--- src/rtl/sat_sub_acc.sv ---
// sat_sub_acc: streaming saturating subtract-accumulator with sticky saturation flag
module sat_sub_acc #(
  parameter int DATAW = 32,
  parameter int LENW  = 16
) (
  input  logic             clk_i,
  input  logic             rst_i,
  input  logic             start_i,
  input  logic [DATAW-1:0] init_i,
  input  logic [LENW-1:0]  len_i,
  output logic             busy_o,
  input  logic             a_valid_i,
  output logic             a_ready_o,
  input  logic [DATAW-1:0] a_data_i,
  output logic             res_valid_o,
  input  logic             res_ready_i,
  output logic [DATAW-1:0] res_data_o,
  output logic             res_sat_o
);
  typedef enum logic [1:0] {IDLE, RUN, DONE} state_t;
  state_t r_state, w_next;
  logic [DATAW-1:0] r_acc, w_diff, w_res;
  logic [LENW-1:0] r_cnt;
  logic r_sat, w_ovf_pos, w_ovf_neg, w_hs;
  assign w_hs = a_valid_i && a_ready_o;
  assign w_diff = r_acc - a_data_i;
  assign w_ovf_pos = !r_acc[DATAW-1] && a_data_i[DATAW-1] && w_diff[DATAW-1];
  assign w_ovf_neg = r_acc[DATAW-1] && !a_data_i[DATAW-1] && !w_diff[DATAW-1];
  assign w_res = w_ovf_pos ? {1'b0, {(DATAW-1){1'b1}}} :
                 w_ovf_neg ? {1'b1, {(DATAW-1){1'b0}}} : w_diff;
  assign busy_o = r_state != IDLE;
  assign a_ready_o = r_state == RUN;
  assign res_valid_o = r_state == DONE;
  assign res_data_o = r_acc;
  assign res_sat_o = r_sat;
  always_comb begin
    w_next = r_state;
    if (r_state == IDLE && start_i) w_next = (len_i == '0) ? DONE : RUN;
    if (r_state == RUN && w_hs && r_cnt == LENW'(1)) w_next = DONE;
    if (r_state == DONE && res_ready_i) w_next = IDLE;
  end
  always_ff @(posedge clk_i or posedge rst_i) begin
    if (rst_i) begin
      r_state <= IDLE;
      r_acc <= '0;
      r_cnt <= '0;
      r_sat <= 1'b0;
    end else begin
      r_state <= w_next;
      if (r_state == IDLE && start_i) begin
        r_acc <= init_i;
        r_cnt <= len_i;
        r_sat <= 1'b0;
      end else if (w_hs) begin
        r_acc <= w_res;
        r_cnt <= r_cnt - LENW'(1);
        r_sat <= r_sat | w_ovf_pos | w_ovf_neg;
      end
    end
  end
endmodule

--- config.mk ---
export PLATFORM = ihp-sg13g2
export DESIGN_NAME = sat_sub_acc
export DESIGN_NICKNAME = d
export VERILOG_FILES = /design/src/rtl/sat_sub_acc.sv
export SDC_FILE = /design/constraint.sdc
export NUM_CORES = 1
export LEC_CHECK = 0
export BUFFER_PORTS_ARGS = -buffer_cell sg13g2_buf_4
export CAP_MARGIN = 30
export CORE_ASPECT_RATIO = 0.6
export CORE_MARGIN = 20
export CORE_UTILIZATION = 61
export CTS_CLUSTER_SIZE = 8
export DETAILED_ROUTE_END_ITERATION = 8
export PLACE_DENSITY = 0.86
export SLEW_MARGIN = 20
export SYNTH_ARGS = -nofsm -noshare
export SYNTH_HDL_FRONTEND = slang
export SYNTH_SLANG_ARGS = --single-unit
--- constraint.sdc ---
create_clock -name clk_i -period 4.6 [get_ports clk_i]
set_input_delay 0 -clock clk_i [delete_from_list [all_inputs] [get_ports clk_i]]
set_output_delay 0 -clock clk_i [all_outputs]
set_load 0.005 [all_outputs]
# Word level (Yosys, flattened, before mapping)
# Index checks and enable logic that the tools add are counted.
# totals
reg_bits	51
inputBits	85
output_inout_bits	36
# op_classes
addsub	2
n_eq_ne	3
n_mux	12
bitwise	2
reduce_logical	17
# ops
operator	count
32-bit 2-to-1 mux	4
16-bit 2-to-1 mux	2
32-bit subtractor	1
16-bit by 1-bit == test with 1-bit output, second input constant	1
16-bit zero test	1
16-bit by 1-bit subtractor with 16-bit output, second input constant	1
1-bit logical AND	9
2-bit 2-to-1 mux	4
2-bit nonzero test	2
1-bit zero test	3
3-bit nonzero test	1
2-bit by 1-bit == test with 1-bit output, second input constant	1
2-bit == test, second input constant	1
2-bit zero test	1
1-bit 2-to-1 mux	2
1-bit OR	2

# Longest topological paths before layout
# Gate-level depths: netlist of the first run.
# depth
ltp_word	7
mapped_depth	16
ltp_nobuf	12

# Worst setup path after synthesis of the first run
# Ideal clock, no wire load.
# synth_timing
path_kind	reg-to-reg
startpoint	register r_acc[1], in the netlist res_data_o[1]
endpoint	register r_acc[26], in the netlist res_data_o[26]
setup_time_ps	139
arrival_ps	1980
path_slack_ps	2481
stages_incl_launch_ff	16
path_buffers	3
cell_sequence	dfrbpq_1 buf_8 nor2b_2 a221oi_1 and4_2 buf_4 or3_1 a21oi_2 a221oi_1 o21ai_1 a21oi_2 a21oi_2 o21ai_1 buf_4 o21ai_1 a221oi_1
# synth_between
elab_chain_cells	7
word_cells_on_any_way	8
# synth_lines
element	line	rtl
from (decl)	22	logic [DATAW-1:0] r_acc, w_diff, w_res;
from (signal assigned)	51	r_acc <= init_i;
from (signal assigned)	55	r_acc <= w_res;
32-bit subtractor (*)	26	assign w_diff = r_acc - a_data_i;
1-bit zero test	28	assign w_ovf_neg = r_acc[DATAW-1] && !a_data_i[DATAW-1] && !w_diff[DATAW-1];
1-bit logical AND	28	
32-bit 2-to-1 mux	30	w_ovf_neg ? {1'b1, {(DATAW-1){1'b0}}} : w_diff;
32-bit 2-to-1 mux (*)	29	assign w_res = w_ovf_pos ? {1'b0, {(DATAW-1){1'b1}}} :
32-bit 2-to-1 mux (*)	54	end else if (w_hs) begin
32-bit 2-to-1 mux (*)	50	if (r_state == IDLE && start_i) begin
# Every way passes the cells marked *; elsewhere a longest branch is shown, timed or not. The select of a mux whose other input is x is not followed.
# A chain may end at the register's enable or synchronous reset.

# Worst setup path after layout of the first run
# layout_timing
startpoint	register r_acc[0], in the netlist res_data_o[0]
endpoint	register r_acc[12], in the netlist res_data_o[12]
# Same word-level chain as after synthesis.

==> results of run 1 <==
## cells in the mapped netlist (8+ instances only)
| cell type | n |
|---|---|
| xnor2_1 | 27 |
| a221oi_1 | 26 |
| nor3_1 | 22 |
| nor2_1 | 47 |
| nand2b_1 | 39 |
| xor2_1 | 23 |
| nor2b_1 | 34 |
| and2_1 | 13 |
| inv_1 | 34 |
| a21oi_1 | 40 |
| a21o_1 | 8 |
| nand2_1 | 50 |
| a22oi_1 | 22 |
| dfrbpq_1 | 51 |
| o21ai_1 | 102 |
| buf_1 | 27 |
| nor4_1 | 12 |
| buf_4 | 8 |
## power by group through the flow
stage / combinational [mW] / sequential (mW) / clock (mW)
finish: 1.18 / 0.990 / 0.269
global route: 1.29 / 1.01 / 0.286
CTS: 1.17 / 0.987 / 0.272
detailed placement: 1.14 / 0.990 / 0
global placement: 1.09 / 0.980 / 0
floorplan: 0.829 / 0.938 / 0
## per-layer routing
layer | GRT usage | up-vias | part of all wire
Metal5 | 0 | - | 0.0012
Metal4 | 0.007374 | 6 | 0.065
Metal3 | 0.1863 | 250 | 0.46
Metal2 | 0.2723 | 2340 | 0.48
Metal1 | - | 2569 | -
## metrics by stage
| step | instance area (µm²) | setup WS, ns | total power [mW] |
|---|---|---|---|
| after floorplan | 8179 | 2.481 | 1.767 |
| after global placement | 9809 | 1.848 | 2.074 |
| after detailed placement | 9809 | 1.633 | 2.133 |
| after CTS | 10540 | 1.634 | 2.426 |
| after global routing | 10550 | 1.414 | 2.584 |
| final | 10550 | 1.527 | 2.442 |
## worst register-to-register path: stages, from the launching register on
cell and delay (ns):
dfrbpq_1 0.20, nor2b_2 0.14, a21o_2 0.18, a221oi_1 0.13, or3_1 0.22, a21oi_2 0.12, a221oi_1 0.16, o21ai_1 0.27
a21oi_2 0.16, a221oi_1 0.35, buf_1 0.22, buf_1 0.19, buf_1 0.22, o21ai_1 0.14, a221oi_1 0.14, a21oi_1 0.09
## cell families after synthesis
kind of cell              Yosys count  synth area share
DFF                                51            0.3055
AOI/OAI and AO/OA                 203            0.2541
buffers and inverters              75           0.07543
muxes                               4          0.008874
xor gates and xnor gates           50           0.08874
and+or+nand+nor                   247            0.2673
## repair_timing
action,CTS,global route
setup buffers,0,0
hold buffers,30,1
endpoints found under the hold margin,30,1
## sequential cells by signal, summed over array words and instances (netlist names)
name        count
res_sat_o       1
r_cnt          16
res_data_o     32
r_state         2
## layout by cell type, fill, tap and decap left out, types with 12 or more instances in the layout
cell / instances
a21oi_1: 40
a221oi_1: 26
a22oi_1: 22
and2_1: 13
buf_1: 44
buf_4: 120
dfrbpq_1: 51
dlygate4sd3_1: 31
inv_1: 39
nand2_1: 50
nand2b_1: 39
nor2_1: 47
nor2b_1: 34
nor3_1: 22
nor4_1: 12
o21ai_1: 102
xnor2_1: 27
xor2_1: 23
## final timing paths
kind / endpoint / from / cells past startpoint
setup / recovery: res_data_o[12]$_DFFE_PP0P_ / res_data_o[0]$_DFFE_PP0P_ / 15
hold / removal: res_data_o[27]$_DFFE_PP0P_ / init_i[27] / 3
setup reg to reg: res_data_o[12]$_DFFE_PP0P_ / res_data_o[0]$_DFFE_PP0P_ / 15
hold reg to reg: res_sat_o$_DFFE_PP0P_ / res_sat_o$_DFFE_PP0P_ / 2
max in group asynchronous: res_data_o[26]$_DFFE_PP0P_ / rst_i / 6
min in group asynchronous: res_data_o[5]$_DFFE_PP0P_ / rst_i / 2
## final cells by class
cell class / count / area (µm²) / share of cell area
flip-flops and latches: 51 / 2498 / 0.2367
clock buffers: 9 / 212.3 / 0.02011
repair buffers: 195 / 2567 / 0.2433
clock inverters: 5 / 27.22 / 0.002579
inverters: 34 / 185.1 / 0.01753
multi-input cells: 504 / 5064 / 0.4798
==> impl_results.md, run 1 <==
- Outcome: finished, final reports clean
- Placer Congestion: 0.5455
- RSZ-0062 raised after global routing: no
- Register area share after synthesis: 0.3055
- Synthesized flop and latch total: 51
- Routed Metal4 length: 1395 µm
- Vias/cell: 6.472
- Vias in the first global route: 5169
- H-tree levels: 3
- Residual DRC: 0
- DP HPWL: 17010 µm
- Synth area leaders: dfrbpq_1 31%, o21ai_1 11%, xnor2_1 4.8%
- Final #Nets: 880
- Crit path capture type: flop
- Max-fanout violation count: 0
- Worst-path cell chain: nor2b_2 > a21o_2 > a221oi_1 > or3_1 > a21oi_2 > a221oi_1 > o21ai_1 > a21oi_2 > a221oi_1 > buf_1 > buf_1 > buf_1 > o21ai_1 > a221oi_1 > a21oi_1
- Startpoint Class: flop
- Via count: 5165
- Yosys top cell area share: 0.3055
- Critical Path RT: 4.65 ns
- Resized cells post-CTS: 0
- WL Metal2: 10190 µm
- Die area: 24580 µm²
- Setup violators final: 0
- Worst-margin pin slew: 0.6954 ns
- Setup_tns: 0 ns
- Routed length on Metal3: 9823 µm
- Sw frac: 0.3521
- WS Path Type: reg -> reg
- Initial core utilization: 0.6302
- Power Dens Cells: 231.4 nW/µm²
- Comb power frac: 0.484
- Port Buffers: 120
- Final hold vios: 0
- Top achievable clock speed: 325.5 MHz
- Synth Instances: 630
- Pre-Repair DR Iteration Count: 4
- Worst clock skew: 0.008296 ns
- Slew margin rel.: 0.7226
- Slew Limit Fails: 0
- Largest net degree at the start of global routing: 9
- Yosys cell types: 36
- Row count: 23
- Initial DRC Count: 527
- Top FF cell, synth: dfrbpq_1
- Pleak: 239.6 nW
- Hold slack: 0.01157 ns
- Max-cap violations: 0
- Clk pin slew, worst setup/hold paths: 0.03 ns
- P_int: 1.582 mW
- Max incr delay on CP: 0.35 ns
- Hold Crit Class: in -> reg
- Root Buffer: buf_8
- Die X: 189.5 µm
- Fin crit period: 3.073 ns
- Most frequent CP cell: a221oi_1
- Final WL: 21430 µm
- Yosys warns: 1
- First-pass GRT wire length: 33230 µm
- Chip Height: 129.7 µm
- Final design utilization: 0.8132
- Ports: 121
- Routed len/inst: 26.86 µm
- Mapped Area: 8179 µm²
- Worst Path Arrival: 3.12 ns
- Cell family with most CP delay: compound AO/OA/AOI/OAI gates
- Num CTS Buffers: 9
- Well tap count: 0
- Clock share of power: 0.110
- Initial antenna violation count: 0
- Syn Nets: 715
- TritonCTS Sinks: 51
- ANT nets after route: 0
- Worst path bufs/invs: 3
- Fraction of layout cells with a size suffix above 1: 0.1792
- Area delta synth->final: 29.04%
- Worst-path fanout max: 8
- Placed insts: 753
- Sequential Power Share: 0.406
- Worst skew pair latency: 0.18 ns
- Mapped Avg Cell Area: 12.98 µm²
- Critical-path top delay cell: a221oi_1
- Flop-to-flop setup slack: 1.53 ns
- Global route overflow: 0
- Antenna cells: 0
- Fill cells: 532
- Core Box Area: 12980 µm²
- Fin crit share: 0.6680
- Synth area leader: dfrbpq_1
- CTS tree: done
- VDD IR max: 3793 µV
- Total GRT Usage: 0.1139
- Cell Count, Final, Fillers Out: 798
- Sw Pwr: 859.8 µW
- Clock buffer depth: 2
Note: power is estimated with default switching activity, not from simulation.
==> inputs of run 2 (changes only) <==
--- a/config.mk
+++ b/config.mk
@@ -9,10 +9,10 @@
 export CAP_MARGIN = 30
 export CORE_ASPECT_RATIO = 0.6
 export CORE_MARGIN = 20
-export CORE_UTILIZATION = 61
+export CORE_UTILIZATION = 56
 export CTS_CLUSTER_SIZE = 8
 export DETAILED_ROUTE_END_ITERATION = 8
-export PLACE_DENSITY = 0.86
+export PLACE_DENSITY = 0.79
 export SLEW_MARGIN = 20
 export SYNTH_ARGS = -nofsm -noshare
 export SYNTH_HDL_FRONTEND = slang
==> constraint.sdc (replaced) <==
create_clock -name clk_i -period 3.1 [get_ports clk_i]
set_input_delay 0 -clock clk_i [delete_from_list [all_inputs] [get_ports clk_i]]
set_output_delay 0 -clock clk_i [all_outputs]
set_load 0.005 [all_outputs]
==> run 2 against run 1 <==
Compared with the run above: core utilization down 6.2 points; first-iteration DRC count down 42%; cell count up 0.50%; final area up 0.38%; sequential power up 47%; clock-buffer cell count unchanged; power up 48%; hold slack about the same; via count down 2.1%.
==> impl_results.md, run 2 (synthesis results as in run 1) <==
- Outcome: finished, final reports clean
- RSZ-0062 raised after global routing: no
- Leading cell type in the layout, fill and taps excluded: buf_4
- Num CTS Buffers: 9
- Fin area: 10590 µm²
- H-tree levels: 3
- Die X: 196.0 µm
- Highest-count cells in the layout ignoring fill and taps: 120 x buf_4, 102 x o21ai_1, 51 x dfrbpq_1
- Routed length on Metal3: 9740 µm
- Top achievable clock speed: 359.3 MHz
- Largest net degree at the start of global routing: 9
- ANT nets after route: 0
- Max-cap violations: 0
- Chip Height: 133.6 µm
- Final WL: 20850 µm
- Vias/cell: 6.307
- Fraction of layout cells with a size suffix above 1: 0.1796
- Worst path bufs/invs: 1
- Routed Metal4 length: 775 µm
- Area delta synth->final: 29.53%
- Fin crit share: 0.8978
- Cell family with most CP delay: compound AO/OA/AOI/OAI gates
- Hold Crit Class: in -> reg
- Via count: 5058
- Worst clock skew: 0.005378 ns
- Placer Congestion: 0.5538
- Critical Path RT: 3.16 ns
- Slew margin rel.: 0.8240
- Clock buffer depth: 2
- Final #Nets: 884
- Clk pin slew, worst setup/hold paths: 0.03 ns
- Row count: 24
- Pre-Repair DR Iteration Count: 4
- CTS tree: done
- Power Dens Cells: 340.5 nW/µm²
- Fin crit period: 2.783 ns
- Worst-path fanout max: 8
- Initial DRC Count: 305
- Final hold vios: 0
- Max reg flops: 32
- Cell area after placement: 9832 µm²
- Vias in the first global route: 4993
- VDD IR max: 3737 µV
- Slew Limit Fails: 0
- TritonCTS Sinks: 51
- Worst skew pair latency: 0.18 ns
- Fill cells: 656
- Setup_tns: 0 ns
- Crit path capture type: flop
- Ports: 121
- Residual DRC: 0
- WS Path Type: reg -> reg
- Startpoint Class: flop
- First-pass GRT wire length: 32410 µm
- Die area: 26190 µm²
- Global route overflow: 0
- Initial antenna violation count: 0
- Register Area: 2498 µm²
- Multi-input gate area: 5064 µm²
- Routed len/inst: 26.00 µm
- Core Box Area: 14110 µm²
- Initial core utilization: 0.5797
- Worst-path cell chain: nor2b_2 > a21o_2 > a221oi_1 > or3_1 > a21oi_2 > a221oi_1 > o21ai_1 > a21oi_2 > a21oi_2 > o21ai_1 > buf_2 > a221oi_1 > a21oi_1
- Total GRT Usage: 0.1050
- Max-fanout violation count: 0
- Worst-margin pin slew: 0.4412 ns
- Worst Path Arrival: 2.84 ns
- Pleak: 303.0 nW
- Max incr delay on CP: 0.34 ns
- Setup violators final: 0
- Critical-path top delay cell: o21ai_1
- Port Buffers: 120
- Antenna cells: 0
- Well tap count: 0
- Root Buffer: buf_8
- DP HPWL: 16740 µm
- WL Metal2: 10340 µm
==> run 2: where the power goes <==
group          total, mW  internal [mW]  switching, mW
sequential          1.46           1.25          0.216
clock              0.399          0.219          0.180
combinational       1.75          0.884          0.861
==> run 2: repair_timing <==
| action | in CTS | in global routing |
|---|---|---|
| setup endpoints to repair | 0 | 0 |
| gates resized for setup | 0 | 0 |
| endpoints found under the hold margin | 32 | 0 |
| hold buffers | 32 | 0 |
| setup buffers | 0 | 0 |
==> run 2: worst register-to-register path, delay by kind of cell, from the launching register on <==
family,cells,stage delay (ns)
compound gates,10,1.88
buf+inv,1,0.23
flops,1,0.27
simple gates,2,0.29
==> run 2: final cells by class <==
| type | count | share of cell area |
|---|---|---|
| inverter | 34 | 0.01747 |
| sequential | 51 | 0.2358 |
| timing repair buffer | 199 | 0.2461 |
| multi-input combinational | 504 | 0.4780 |
| clock inverter | 5 | 0.002569 |
| clock buffer | 9 | 0.02004 |
==> run 2: path summary, 6_finish.rpt <==
path,slack (ns),cells after the start,from,end
hold / removal,0.01,3,init_i[4],res_data_o[4]$_DFFE_PP0P_
min in group asynchronous,0.14,2,rst_i,r_state[1]$_DFFE_PP0P_
max in group asynchronous,2.12,5,rst_i,res_data_o[25]$_DFFE_PP0P_
setup reg to reg,0.32,13,res_data_o[1]$_DFFE_PP0P_,res_data_o[16]$_DFFE_PP0P_
hold reg to reg,0.31,2,res_sat_o$_DFFE_PP0P_,res_sat_o$_DFFE_PP0P_
setup / recovery,0.32,13,res_data_o[1]$_DFFE_PP0P_,res_data_o[16]$_DFFE_PP0P_
==> run 2: routing by layer <==
metal	up-vias	part of all wire	track usage
Metal1	2580	-	-
Metal2	2317	0.50	0.2563
Metal3	161	0.47	0.1740
Metal4	0	0.037	0
Metal5	-	0	0
==> run 2: stage by stage <==
stage / utilization / hold WS, ns / setup slack, ns / instances / power [mW]
floorplan: - / 0.08364 / 0.9812 / 630 / 2.622
global placement: 0.6969 / 0.1618 / 0.5620 / 756 / 3.092
detailed placement: 0.6969 / 0.1630 / 0.4075 / 756 / 3.160
CTS: 0.7509 / 0.001222 / 0.3864 / 802 / 3.592
global route: 0.7509 / 0.007212 / 0.1794 / 802 / 3.832
finish: 0.7509 / 0.01114 / 0.3169 / 802 / 3.607
==> inputs of run 3 (changes only) <==
--- a/config.mk
+++ b/config.mk
@@ -9,10 +9,11 @@
 export CAP_MARGIN = 30
 export CORE_ASPECT_RATIO = 0.6
 export CORE_MARGIN = 20
-export CORE_UTILIZATION = 56
+export CORE_UTILIZATION = 51
 export CTS_CLUSTER_SIZE = 8
 export DETAILED_ROUTE_END_ITERATION = 8
-export PLACE_DENSITY = 0.79
+export GPL_ROUTABILITY_DRIVEN = 0
+export PLACE_DENSITY = 0.76
 export SLEW_MARGIN = 20
 export SYNTH_ARGS = -nofsm -noshare
 export SYNTH_HDL_FRONTEND = slang
==> constraint.sdc (replaced) <==
create_clock -name clk_i -period 2.49 [get_ports clk_i]
set_input_delay 0 -clock clk_i [delete_from_list [all_inputs] [get_ports clk_i]]
set_output_delay 0 -clock clk_i [all_outputs]
set_load 0.005 [all_outputs]
==> run 3 against run 2 <==
Compared with the run above: via count rose by 0.95%; final area barely moved; wire length rose by 2.0%; highest routed layer is now Metal5; clock power rose by 24%; cell count rose by 0.62%; global-route usage fell by 0.81 points; sequential share of layout area barely moved; combinational power rose by 26%; fmax rose by 18%.
==> impl_results.md, run 3 (synthesis results as in run 1) <==
- Largest net degree at the start of global routing: 9
- Die area: 28100 µm²
- First-pass GRT wire length: 32590 µm
- Outcome: finished, final reports clean
- Final WL: 21270 µm
- Worst path bufs/invs: 2
- Metal2 usage: 0.2127
- Final design utilization: 0.6873
- Clock buffer depth: 2
- Flop-to-flop setup slack: 0.13 ns
- Worst-path fanout max: 8
- Placed insts: 764
- Pre-Repair DR Iteration Count: 5
- Hold slack: 0.003612 ns
- Worst clock skew: 0.007599 ns
- Global route overflow: 0
- Max incr delay on CP: 0.27 ns
- Slew margin rel.: 0.8356
- Top achievable clock speed: 424.5 MHz
- Core Box Area: 15420 µm²
- Worst Path Arrival: 2.40 ns
- Leading cell type in the layout, fill and taps excluded: buf_4
- Die X: 203.5 µm
- Worst-path cell chain: xnor2_1 > nand2_1 > or4_2 > a21oi_2 > a21oi_2 > a221oi_1 > o21ai_1 > a21oi_2 > a221oi_1 > buf_2 > buf_1 > nor3_1 > o21ai_1 > a22oi_1
- Hold Crit Class: in -> reg
- Well tap count: 0
- Max-fanout violation count: 0
- WS Path Type: reg -> reg
- Vias/cell: 6.327
- Fin crit period: 2.356 ns
- CTS tree: done
- Vias in the first global route: 5198
- ANT nets after route: 0
- VDD IR max: 6935 µV
- Via count: 5106
- Antenna cells: 0
- Highest-count cells in the layout ignoring fill and taps: 120 x buf_4, 102 x o21ai_1, 52 x buf_1
- Max reg flops: 32
- Most frequent CP cell: a21oi_2
- Fill cells: 769
- Critical Path RT: 2.53 ns
- Routed len/inst: 26.36 µm
- Startpoint Class: flop
- Global route hottest layer: Metal2
- H-tree levels: 3
- Root Buffer: buf_8
- Initial antenna violation count: 0
- Fin area: 10600 µm²
- Slew Limit Fails: 0
- Grt Metal3 use: 0.1781
- Total GRT Usage: 0.09694
- Final worst slack: 0.1344 ns
- DP HPWL: 17340 µm
- Initial DRC Count: 382
- Clk pin slew, worst setup/hold paths: 0.04 ns
- Num CTS Buffers: 9
- Worst-margin pin slew: 0.4123 ns
- Setup violators final: 0
- Ports: 121
- Cell Count, Final, Fillers Out: 807
- Residual DRC: 0
- Area delta synth->final: 29.59%
- Chip Height: 138.1 µm
- Fraction of layout cells with a size suffix above 1: 0.1859
- Cell area after placement: 9892 µm²
- Power Dens Cells: 427.9 nW/µm²
- Pre-CTS setup slack: 0.1360 ns
- Critical-path top delay cell: or4_2
- Final #Nets: 889
- Cell family with most CP delay: compound AO/OA/AOI/OAI gates
- TritonCTS Sinks: 51
- Port Buffers: 120
- Pleak: 379.3 nW
- Row count: 25
- Final hold vios: 0
- Initial core utilization: 0.5304
- Max-cap violations: 0
- Fin crit share: 0.9460
- Crit path capture type: flop
- Worst skew pair latency: 0.18 ns
- Metal4 global-route usage: 0.0001573
-- run 3: changes by cell type in the layout (fill, tap and decap cells not counted) --
cell,delta
dfrbpq_1,-1
buf_1,+6
dlygate4sd3_1,-5
nand2b_1,-1
dfrbpq_2,+1
nand2b_2,+1
buf_2,+4
-- run 3: stage by stage --
step            TNS [ns]  total power [mW]
3_3_place_gp           0             3.891
5_1_grt        -0.002165             4.813
6_report               0             4.536
3_5_place_dp           0             3.964
4_1_cts                0             4.495
2_1_floorplan          0             3.265
-- run 3: layer usage --
layer / share of wire / routed length, µm / up-vias
Metal1: - / - / 2602
Metal2: 0.47 / 10040 / 2351
Metal3: 0.50 / 10620 / 149
Metal4: 0.028 / 590 / 4
Metal5: 0.00080 / 17 / -
-- run 3: worst paths after layout --
kind                                       startpoint                    endpoint  depth (start not counted)
hold / removal                               len_i[9]        r_cnt[9]$_DFFE_PP0P_                          3
max in group asynchronous                       rst_i  res_data_o[24]$_DFFE_PP0P_                          5
hold reg to reg                 res_sat_o$_DFFE_PP0P_       res_sat_o$_DFFE_PP0P_                          2
min in group asynchronous                       rst_i       r_cnt[14]$_DFFE_PP0P_                          2
setup / recovery           res_data_o[12]$_DFFE_PP0P_  res_data_o[20]$_DFFE_PP0P_                         14
setup reg to reg           res_data_o[12]$_DFFE_PP0P_  res_data_o[20]$_DFFE_PP0P_                         14
-- run 3: timing repair --
item | 4_1_cts | 5_1_grt
setup endpoints to repair | 0 | 13
hold buffers | 27 | 0
gates resized for setup | 0 | 5
hold endpoints to repair | 27 | 0
setup buffers | 0 | 2
-- run 3: power breakdown --
part           switching (mW)  internal, mW
combinational            1.09          1.12
sequential              0.275          1.55
clock                   0.223         0.273
total                    1.59          2.94
-- run 3: cell type report --
class	count	area, µm²	area share
inverter	34	185.1	0.01746
multi-input combinational	504	5069	0.4783
sequential	51	2500	0.2359
clock buffer	9	212.3	0.02003
timing repair buffer	204	2605	0.2458
clock inverter	5	27.22	0.002568
-- run 3: worst min-delay path: stages --
cell     delay [ns]
buf_4          0.06
nand2_1        0.05
o21ai_1        0.04
